===== src/rtl/ttl_reg_bank.sv =====
// Register bank: DEPTH x WIDTH registers with one write port (load, increment, decrement, clear)
// and one combinational read port. Define TTL_REG_BANK_TRISTATE_EN to let oe_n tri-state rdata.
module ttl_reg_bank #(
   parameter  int WIDTH  = 8,
   parameter  int DEPTH  = 4,
   localparam int ADDR_W = $clog2(DEPTH)
) (
   input  logic              clk,
   input  logic              rst,
   input  logic              we,
   input  logic [1:0]        op,
   input  logic [ADDR_W-1:0] waddr,
   input  logic [WIDTH-1:0]  wdata,
   input  logic [ADDR_W-1:0] raddr,
   input  logic              oe_n,
   output logic [WIDTH-1:0]  rdata,
   output logic              cy,
   output logic              zero
);

   localparam logic [1:0] OP_LOAD = 2'b00;
   localparam logic [1:0] OP_INC  = 2'b01;
   localparam logic [1:0] OP_DEC  = 2'b10;
   localparam logic [1:0] OP_CLR  = 2'b11;

   if (WIDTH < 1 || WIDTH > 32) begin : g_bad_width
      $error("ttl_reg_bank: WIDTH must be 1..32");
   end
   if (DEPTH < 2 || DEPTH > 16 || (DEPTH & (DEPTH - 1)) != 0) begin : g_bad_depth
      $error("ttl_reg_bank: DEPTH must be a power of two in 2..16");
   end

   logic [WIDTH-1:0] regs_q [DEPTH];
   logic [WIDTH-1:0] regs_d [DEPTH];
   logic             cy_q;
   logic             cy_d;
   logic [WIDTH-1:0] wr_old;
   logic [WIDTH-1:0] rd_val;

   assign wr_old = regs_q[waddr];

   // Only reg[waddr] can change; everything else is copied through.
   always_comb begin
      regs_d = regs_q;
      cy_d   = cy_q;
      if (we) begin
         unique case (op)
            OP_LOAD: begin
               regs_d[waddr] = wdata;
               cy_d          = 1'b0;
            end
            OP_INC: begin
               regs_d[waddr] = wr_old + 1'b1;
               cy_d          = &wr_old;
            end
            OP_DEC: begin
               regs_d[waddr] = wr_old - 1'b1;
               cy_d          = ~|wr_old;
            end
            OP_CLR: begin
               regs_d[waddr] = '0;
               cy_d          = 1'b0;
            end
            default: begin
               regs_d[waddr] = wr_old;
               cy_d          = cy_q;
            end
         endcase
      end
   end

   always_ff @(posedge clk) begin
      if (rst) begin
         for (int i = 0; i < DEPTH; i++) begin
            regs_q[i] <= '0;
         end
         cy_q <= 1'b0;
      end else begin
         for (int i = 0; i < DEPTH; i++) begin
            regs_q[i] <= regs_d[i];
         end
         cy_q <= cy_d;
      end
   end

   assign rd_val = regs_q[raddr];
   assign zero   = (rd_val == '0);
   assign cy     = cy_q;

`ifdef TTL_REG_BANK_TRISTATE_EN
   assign rdata = oe_n ? {WIDTH{1'bz}} : rd_val;
`else
   assign rdata = rd_val;
`endif

`ifndef SYNTHESIS
   // Unknown write controls would silently corrupt the model, so stop the run instead.
   always @(posedge clk) begin
      if (rst !== 1'b1) begin
         if ($isunknown(we))    $fatal(1, "ttl_reg_bank: X/Z on we at clock edge");
         if ($isunknown(op))    $fatal(1, "ttl_reg_bank: X/Z on op at clock edge");
         if ($isunknown(waddr)) $fatal(1, "ttl_reg_bank: X/Z on waddr at clock edge");
      end
`ifndef TTL_REG_BANK_TRISTATE_EN
      if (oe_n === 1'b1) $fatal(1, "ttl_reg_bank tri state cannot be used (oe_n high).");
`endif
   end
`endif

endmodule


===== config.mk =====
export PLATFORM = asap7
export DESIGN_NAME = ttl_reg_bank
export DESIGN_NICKNAME = d
export VERILOG_FILES = /design/src/rtl/ttl_reg_bank.sv
export SDC_FILE = /design/constraint.sdc
export NUM_CORES = 1
export LEC_CHECK = 0
export BUFFER_PORTS_ARGS = -buffer_cell BUFx2_ASAP7_75t_R
export CAP_MARGIN = 15
export CORE_MARGIN = 1
export CORE_UTILIZATION = 50
export CORNER = BC
export CTS_CLUSTER_DIAMETER = 50
export DETAILED_ROUTE_END_ITERATION = 16
export PLACE_DENSITY = 0.7
export SKIP_LAST_GASP = 1
export SYNTH_ARGS = -nofsm -noshare
export SYNTH_HDL_FRONTEND = slang
export SYNTH_SLANG_ARGS = --single-unit

===== constraint.sdc =====
# times in ps, capacitances in fF
create_clock -name clk -period 245 [get_ports clk]
set_input_delay 24.5 -clock clk [delete_from_list [all_inputs] [get_ports clk]]
set_output_delay 24.5 -clock clk [all_outputs]
set_load 1 [all_outputs]

==> results of run 1 <==
sequential cells by signal, indices dropped and copies added (netlist names):
signal,cells
cy,1
regs_q,32
cell type report:
class                           instances  area share (%)
Clock buffer                            8            2.38
Inverter                               39            3.28
Multi-Input combinational cell        293            59.4
Sequential cell                        33            18.1
Tap cell                               70            3.83
Timing Repair Buffer                   80            13.1
power groups by stage:
stage	sequential [W]	combinational [W]	clock (W)
after floorplan	0.000244	0.000216	0
after global placement	0.000242	0.000273	0
after detailed placement	0.000242	0.000276	0
after CTS	0.000235	0.000278	0.000215
after global routing	0.000236	0.000294	0.000222
final	0.000236	0.000285	0.000216
cell families after synthesis:
logic type             Yosys count
buffers and inverters           70
AND/OR/NAND/NOR                141
flip-flops                      33
AO/OA/AOI/OAI                  143
XOR/XNOR                         9
repair_timing:
action	in CTS	in global routing
setup buffers	6	4
gates resized for setup	0	1
pin swaps	0	4
setup endpoints to repair	1	4
cloned	0	0
critical path, stage by stage (launching register included):
cell and delay [ps]:
DFFHQNx1 43, BUFx3 15, NAND2x1 6, OA211x2 28, OR4x1 34, OR5x1 38
XNOR2x1 24, BUFx3 17, OAI21x1 8, OA211x2 20
layer usage:
layer  track usage, %  vias to the layer above  wire (um)
M1                  -                     1544          -
M2               25.6                     2158        446
M3               21.0                      315        571
M4               1.90                       22        131
M5               1.57                        0         18
M6                  0                        0          0
M7                  0                        -          0
worst max-delay path by stage:
stage | end | slack (ps) | cells after the start
after floorplan | regs_q[7]$_SDFFE_PP0P_ | 10 | 10
after global placement | regs_q[31]$_SDFFE_PP0P_ | -1 | 9
after detailed placement | regs_q[23]$_SDFFE_PP0P_ | -3 | 10
after CTS | zero | 0.5 | 7
after global routing | regs_q[7]$_SDFFE_PP0P_ | -1 | 9
final | regs_q[7]$_SDFFE_PP0P_ | 3 | 9
through the flow:
stage	setup WS, ps	area (um2)	setup TNS [ps]	cells
final	3.48	53.3	0	523
after global routing	-0.968	53.3	-1.16	523
after CTS	0.476	52.9	0	519
after detailed placement	-3.23	51.5	-7.71	509
after global placement	-1.00	51.5	-1.89	509
after floorplan	10.0	45.6	0	396
layout by cell type, fill, tap and decap left out, types with 2 or more instances in the layout:
cell / n
XNOR2x2: 7
AO21x1: 44
BUFx6f: 6
NAND3x1: 4
AOI21x1: 8
AND4x1: 3
AO221x1: 5
BUFx2: 31
BUFx3: 48
AND2x2: 21
AOI22x1: 3
AO211x2: 4
INVx1: 37
NAND2x1: 47
BUFx12: 2
AO32x1: 16
OAI21x1: 2
AND3x1: 16
OA211x2: 33
NOR2x1: 23
DFFHQNx1: 33
OR5x1: 2
AOI211x1: 10
OA222x2: 2
OR4x1: 3
OR3x1: 13
OR2x2: 5
OA21x2: 8
AOI221x1: 6
AND5x1: 2
==> flow_metrics.py, run 1 <==
metrics = {
    "route": {
        "drt_first_pass_iters": 4,
        "wl_per_cell_um": 2.23,
        "vias_per_cell": 7.72,
        "drt-total-wl_mm": 1.17,
        "vias": 4039,
        "drcViolationCount": 0,
        "antenna_left": 0,
        "dr.first_iter.drc_count": 125,
    },
    "cts": {
        "ctsHoldBuffers": 0,
        "clk_latency_ps": 39,
        "cts_buffers": 5,
        "clkTransAtPathRegs_ps": 26,
        "clock-sinks": 33,
        "cts_tree": "done",
        "htreeDepth": 2,
        "clk_path_buf_depth": 2,
        "root_buffer": "BUFx2",
    },
    "timing": {
        "clock.fmax_ghz": 4.14,
        "period_needed_ps": 242,
        "fin_crit_sh_pct": 98.6,
        "worst_slew_pin_slew_ps": 73.9,
        "setup_viol": 0,
        "drv_slew": 0,
        "final_hold_viol_count": 0,
        "skew_ps": 3.75,
        "holdWs_ps": 5.72,
        "maxSlewHeadroom_pct": 76.9,
    },
    "global_route": {
        "grt_start_max_net_pins": 21,
        "grt_pass1_vias": 3604,
        "grt_overflow": 0,
        "grt_use_total_pct": 10.4,
        "grt_pass1_wl_mm": 1.80,
    },
    "logic_synthesis": {
        "synth_top_area_share_pct": 21.1,
        "ys_seq_elements": 33,
        "synth_compound_area_share_pct": 37.9,
        "postSynthCellCount": 396,
        "syn_area_um2": 45.6,
        "async_reset_ff_share_pct": 0,
        "yosysUniqueCellTypes": 37,
        "synth_adder_area_share_pct": 0,
        "ys_seq_area_share_pct": 21.1,
        "ys_top_cells_by_area": "DFFHQNx1, NAND2x1, AO21x1",
        "synth_commonest_cells": "NAND2x1, AO21x1, INVx1",
        "synthFlopType": "DFFHQNx1",
        "yosysMostFrequentCell": "NAND2x1",
        "syn_avg_cell_area_um2": 0.115,
        "synth_top_cell_by_area": "DFFHQNx1",
        "yosys_warnings": 1,
        "synth_comb_area_leader": "compound AO/OA/AOI/OAI gates",
        "synth-xor-area-share_pct": 3.20,
        "synth_simple_gate_area_share_pct": 28.4,
        "synth_fp_nets": 414,
    },
    "critical_path": {
        "rr_startpoint": "regs_q[19]$_SDFFE_PP0P_",
        "critPathLaunchType": "flip-flop",
        "r2r_cells": 9,
        "worst_r2r_endpoint": "regs_q[7]$_SDFFE_PP0P_",
        "reg2reg_slack_ps": 3,
        "crit_fanout": 4,
        "setup.worst_path.start": "regs_q[19]$_SDFFE_PP0P_",
        "critical_path_class": "reg -> reg",
        "endpoint_kind": "flip-flop",
        "cp.arrival_ps": 274,
        "critPathRequiredTime_ps": 277,
    },
    "power_and_ir_drop": {
        "power_frac_comb_pct": 38.7,
        "switching_share_pct": 32.3,
        "p_int_w": 0.000499,
        "p_per_area_mw_per_mm2": 13800,
        "p_leak_nw": 34.1,
        "max-vdd-ir-drop_mv": 4.19,
        "p_sw_w": 0.000238,
        "power_frac_seq_pct": 32.0,
        "p_total_w": 0.000736,
        "pwr-share-clk_pct": 29.3,
    },
    "worst_hold_path": {
        "min_to": "regs_q[10]$_SDFFE_PP0P_",
        "worstHoldPathType": "in -> reg",
        "hold_depth": 3,
        "min_from": "wdata[2]",
    },
    "final_layout": {
        "regArea_um2": 9.62,
        "antenna_cells": 0,
        "fillers": 512,
        "drive_gt1_share_pct": 38.2,
        "final_nets": 470,
        "syn_to_final_growth_pct": 17.0,
        "multi_input_area_um2": 31.7,
        "fin_util_pct": 59.4,
    },
    "floorplan": {
        "num_rows": 35,
        "dieArea_um2": 133,
        "die_h_um": 11.5,
        "io_pins": 28,
        "fp.coreArea_um2": 89.8,
        "initial_core_util_pct": 50.7,
        "fp.dieW_um": 11.5,
    },
    "placement": {
        "port_buffers": 26,
        "gp_congestion": 0.572,
        "dp_hpwl_um": 900,
    },
    "run": {
        "max_cap_viol_count": 0,
    },
    "run_status": {
        "outcome": "complete, no violations",
    },
}
Note: power is estimated with default switching activity, not from simulation.
==> run 2, diff against run 1 <==
- RECOVER_POWER: default -> 100
==> flow_metrics.py, run 2 (synthesis results as in run 1) <==
metrics = {
    "timing": {
        "worst_slew_pin_slew_ps": 73.5,
        "maxSlewHeadroom_pct": 77.0,
        "period_needed_ps": 242,
        "final_hold_viol_count": 0,
        "setup_viol": 0,
        "clock.fmax_ghz": 4.14,
        "fin_tns_setup_ps": 0,
        "skew_ps": 3.75,
        "drv_slew": 0,
        "worst_slack_ps": 3.39,
        "fin_crit_sh_pct": 98.6,
    },
    "power_and_ir_drop": {
        "p_per_area_mw_per_mm2": 13800,
        "pwr-share-clk_pct": 29.4,
        "switching_share_pct": 32.3,
        "power_frac_seq_pct": 32.1,
        "p_leak_nw": 33.9,
        "p_sw_w": 0.000237,
        "max-vdd-ir-drop_mv": 4.19,
        "power_frac_comb_pct": 38.5,
        "p_int_w": 0.000497,
    },
    "global_route": {
        "grt_pass1_wl_mm": 1.80,
        "grt_pass1_vias": 3604,
        "grt_start_max_net_pins": 21,
        "grt_overflow": 0,
        "grt_use_total_pct": 10.4,
    },
    "run_status": {
        "outcome": "complete, no violations",
    },
    "route": {
        "m3_length_um": 569,
        "drcViolationCount": 0,
        "drt-total-wl_mm": 1.17,
        "wl_per_cell_um": 2.23,
        "antenna_left": 0,
        "vias_per_cell": 7.66,
        "drt_first_pass_iters": 4,
        "wl_m2_um": 454,
        "wl_m4_um": 126,
        "dr.max_layer_used": "M5",
        "vias": 4007,
        "dr.first_iter.drc_count": 133,
    },
    "floorplan": {
        "fp.coreArea_um2": 89.8,
        "fp.dieW_um": 11.5,
        "num_rows": 35,
        "initial_core_util_pct": 50.7,
        "die_h_um": 11.5,
        "dieArea_um2": 133,
        "io_pins": 28,
    },
    "cts": {
        "ctsHoldBuffers": 0,
        "htreeDepth": 2,
        "clk_latency_ps": 39,
        "root_buffer": "BUFx2",
        "clock-sinks": 33,
        "clkTransAtPathRegs_ps": 26,
        "clk_path_buf_depth": 2,
        "cts_tree": "done",
        "cts_buffers": 5,
    },
    "final_layout": {
        "mostFrequentLayoutCell": "NAND2x1",
        "top_register": "regs_q",
        "largest_reg_flops": 32,
        "instances_no_fill": 523,
        "layout_common_cells": "NAND2x1, AO21x1, BUFx3",
        "syn_to_final_growth_pct": 16.6,
        "regArea_um2": 9.62,
        "antenna_cells": 0,
        "final_area_um2": 53.1,
        "multi_input_area_um2": 31.7,
        "final_nets": 470,
        "drive_gt1_share_pct": 38.2,
        "fillers": 515,
    },
    "placement": {
        "placed_cells": 509,
        "pre_cts_slack_ps": -3.23,
        "gp_congestion": 0.572,
        "port_buffers": 26,
        "place_area_um2": 51.5,
        "dp_hpwl_um": 900,
    },
    "critical_path": {
        "critPathLaunchType": "flip-flop",
        "critPathRequiredTime_ps": 277,
        "cp.arrival_ps": 274,
        "reg2reg_slack_ps": 3,
        "endpoint_kind": "flip-flop",
        "crit_fanout": 4,
        "critical_path_class": "reg -> reg",
    },
    "worst_hold_path": {
        "worstHoldPathType": "in -> reg",
    },
    "run": {
        "max_cap_viol_count": 0,
    },
}
-- run 2: cell type report --
cell class / instances / share of cell area (%)
well taps: 70 / 3.84
repair buffers: 80 / 12.8
inverters: 39 / 3.29
clock buffers: 8 / 2.39
multi-input cells: 293 / 59.6
flip-flops and latches: 33 / 18.1
-- run 2: worst paths after layout --
path | startpoint | to | cells after the start
worst max-delay path | regs_q[19]$_SDFFE_PP0P_ | regs_q[7]$_SDFFE_PP0P_ | 9
worst min-delay path | wdata[2] | regs_q[10]$_SDFFE_PP0P_ | 3
worst max register to register | regs_q[19]$_SDFFE_PP0P_ | regs_q[7]$_SDFFE_PP0P_ | 9
worst min register to register | cy$_SDFFE_PP0P_ | cy$_SDFFE_PP0P_ | 1
-- run 2: layer usage --
metal  up-vias  global-route usage, %
M6           0                      0
M1        1544                      -
M4          20                   1.90
M7           -                      0
M5           0                   1.57
M2        2177                   25.6
M3         266                   21.0
-- run 2: power by group through the flow --
stage	Combinational, W	Sequential, W	Clock (W)
after floorplan	0.000216	0.000244	0
after global placement	0.000273	0.000242	0
after detailed placement	0.000276	0.000242	0
after CTS	0.000278	0.000235	0.000215
after global routing	0.000292	0.000236	0.000222
final	0.000283	0.000236	0.000216
-- run 2: what timing repair did --
action	in CTS	in global routing
setup buffers	6	4
setup endpoints to repair	1	4
resized for setup	0	1
pin swaps	0	4
-- run 2: critical path, stage by stage, from the launching register on --
cell and delay [ps]:
DFFHQNx1 43, BUFx3 15, NAND2x1 5, OA211x2 28
OR4x1 34, OR5x1 38, XNOR2x1 23, BUFx3 18
OAI21x1 8, OA211x2 20
-- run 2: stage by stage --
stage / util (%) / power, W / hold WS, ps
floorplan: - / 0.000460 / 33.7
global placement: 57.3 / 0.000515 / 42.1
detailed placement: 57.3 / 0.000518 / 42.2
CTS: 58.9 / 0.000728 / 5.76
global route: 59.2 / 0.000750 / 5.29
finish: 59.2 / 0.000734 / 5.99
==> run 3, diff against run 2 <==
- CORE_UTILIZATION: 50 -> 45
- PLACE_DENSITY: 0.7 -> default
==> flow_metrics.py, run 3 (synthesis results as in run 1) <==
metrics = {
    "cts": {
        "cts_buffers": 5,
        "clk_latency_ps": 39,
        "clkTransAtPathRegs_ps": 26,
        "clk_path_buf_depth": 2,
        "cts_tree": "done",
        "htreeDepth": 2,
        "root_buffer": "BUFx2",
        "ctsHoldBuffers": 0,
        "clock-sinks": 33,
    },
    "floorplan": {
        "dieArea_um2": 145,
        "fp.coreArea_um2": 97.1,
        "die_h_um": 12.1,
        "io_pins": 28,
        "num_rows": 36,
        "initial_core_util_pct": 46.9,
        "fp.dieW_um": 12.1,
    },
    "global_route": {
        "top_usage_layer": "M2",
        "grt_pass1_wl_mm": 1.84,
        "grt_pass1_vias": 3486,
        "grt_start_max_net_pins": 23,
        "m2_usage_pct": 25.7,
        "grt_use_total_pct": 9.94,
        "grtUsagem3_pct": 18.5,
        "m4_usage_pct": 2.25,
        "grt_overflow": 0,
    },
    "worst_hold_path": {
        "worstHoldPathType": "in -> reg",
    },
    "critical_path": {
        "setup.worst_path.start": "regs_q[9]$_SDFFE_PP0P_",
        "reg2reg_slack_ps": 4,
        "crit_family": "simple AND/OR/NAND/NOR gates",
        "cp.depth": 8,
        "critPathLaunchType": "flip-flop",
        "crit_path_end": "zero",
        "endpoint_kind": "output port",
        "critPathMostFrequentCell": "BUFx3",
        "cp.arrival_ps": 222,
        "slowest_stage": "DFFHQNx1",
        "r2r_cells": 7,
        "cp_num_buf_inv": 3,
        "cpPeakStageDelay_ps": 42,
        "rr_startpoint": "regs_q[10]$_SDFFE_PP0P_",
        "worst_r2r_endpoint": "regs_q[23]$_SDFFE_PP0P_",
        "critPathRequiredTime_ps": 221,
        "critical_path_class": "reg -> out",
        "path_cells": "BUFx3 > NAND2x1 > OA211x2 > AO21x1 > OR4x1 > OR5x1 > INVx1 > BUFx3",
        "crit_fanout": 2,
    },
    "timing": {
        "worst_slack_ps": -1.79,
        "fin_crit_sh_pct": 101,
        "clock.fmax_ghz": 4.05,
        "drv_slew": 0,
        "period_needed_ps": 247,
        "final_hold_viol_count": 0,
        "worst_slew_pin_slew_ps": 78.6,
        "setup_viol": 1,
        "rsz0062_at_grt": "yes",
        "maxSlewHeadroom_pct": 75.4,
        "skew_ps": 3.25,
    },
    "route": {
        "drt_first_pass_iters": 4,
        "m3_length_um": 545,
        "wl_m4_um": 140,
        "vias_per_cell": 7.65,
        "dr.first_iter.drc_count": 150,
        "wl_m2_um": 481,
        "drt-total-wl_mm": 1.19,
        "vias": 3948,
        "wl_per_cell_um": 2.31,
        "antenna_left": 0,
        "drcViolationCount": 0,
    },
    "placement": {
        "port_buffers": 26,
        "dp_hpwl_um": 906,
        "place_area_um2": 51.1,
        "gp_congestion": 0.581,
    },
    "final_layout": {
        "final_area_um2": 51.9,
        "drive_gt1_share_pct": 36.7,
        "fillers": 561,
        "syn_to_final_growth_pct": 13.9,
        "layout_common_cells": "NAND2x1, AO21x1, INVx1, BUFx2",
        "fin_util_pct": 53.5,
        "antenna_cells": 0,
        "multi_input_area_um2": 31.6,
        "final_nets": 461,
        "top_register": "regs_q",
        "largest_reg_flops": 32,
        "regArea_um2": 9.62,
        "mostFrequentLayoutCell": "NAND2x1",
    },
    "power_and_ir_drop": {
        "p_per_area_mw_per_mm2": 12200,
        "max-vdd-ir-drop_mv": 3.10,
        "p_total_w": 0.000634,
        "p_leak_nw": 32.5,
    },
    "run": {
        "max_cap_viol_count": 0,
    },
    "run_status": {
        "violations": "setup timing",
        "outcome": "finished with violations",
    },
}
## run 3: metal layers
layer	part of all wire, %	up-vias
M2	40	2132
M3	46	269
M1	-	1527
M4	12	20
M5	1.8	0
M7	0	-
M6	0	0
## run 3: power breakdown
part | switching (W) | internal, W | total (W)
Sequential | 0.0000127 | 0.000222 | 0.000234
Clock | 0.0000769 | 0.0000447 | 0.000122
Combinational | 0.000144 | 0.000134 | 0.000278
## run 3: worst min path at each step
| stage | startpoint | endpoint | slack, ps | cells past startpoint |
|---|---|---|---|---|
| 2_1_floorplan | wdata[2] | regs_q[10]$_SDFFE_PP0P_ | 34 | 2 |
| 3_3_place_gp | cy$_SDFFE_PP0P_ | cy$_SDFFE_PP0P_ | 43 | 1 |
| 3_5_place_dp | cy$_SDFFE_PP0P_ | cy$_SDFFE_PP0P_ | 43 | 1 |
| 4_1_cts | wdata[2] | regs_q[10]$_SDFFE_PP0P_ | 5 | 3 |
| 5_1_grt | wdata[2] | regs_q[10]$_SDFFE_PP0P_ | 5 | 3 |
| 6_report | wdata[2] | regs_q[10]$_SDFFE_PP0P_ | 6 | 3 |
## run 3: stage by stage
| stage | hold WS, ps | std cells | setup slack (ps) | setup TNS, ps |
|---|---|---|---|---|
| after CTS | 4.92 | 516 | -3.95 | -3.95 |
| after floorplan | 33.7 | 396 | 10.0 | 0 |
| after detailed placement | 43.1 | 505 | -6.90 | -22.9 |
| after global routing | 4.78 | 516 | -10.3 | -11.0 |
| final | 5.69 | 516 | -1.79 | -1.79 |
| after global placement | 42.9 | 505 | -4.17 | -11.4 |
## run 3: what timing repair did
item	4_1_cts	5_1_grt
endpoints found under the setup margin	1	3
pin swaps	3	0
setup buffers	4	0
gates resized for setup	1	1
gates cloned	0	0
## run 3: layout make-up
class                   instances  area share [%]
inverters                      39            3.37
clock buffers                   7            1.07
multi-input cells             293            61.0
repair buffers                 71            11.9
clock inverters                 1           0.140
well taps                      72            4.04
flip-flops and latches         33            18.5
## run 3: worst register-to-register path: stages, from the launching register on
cell,delay (ps)
DFFHQNx1,50
INVx1,8
OA211x2,25
OR4x1,40
OR5x1,43
XNOR2x1,24
OA211x2,28
AOI221x1,11
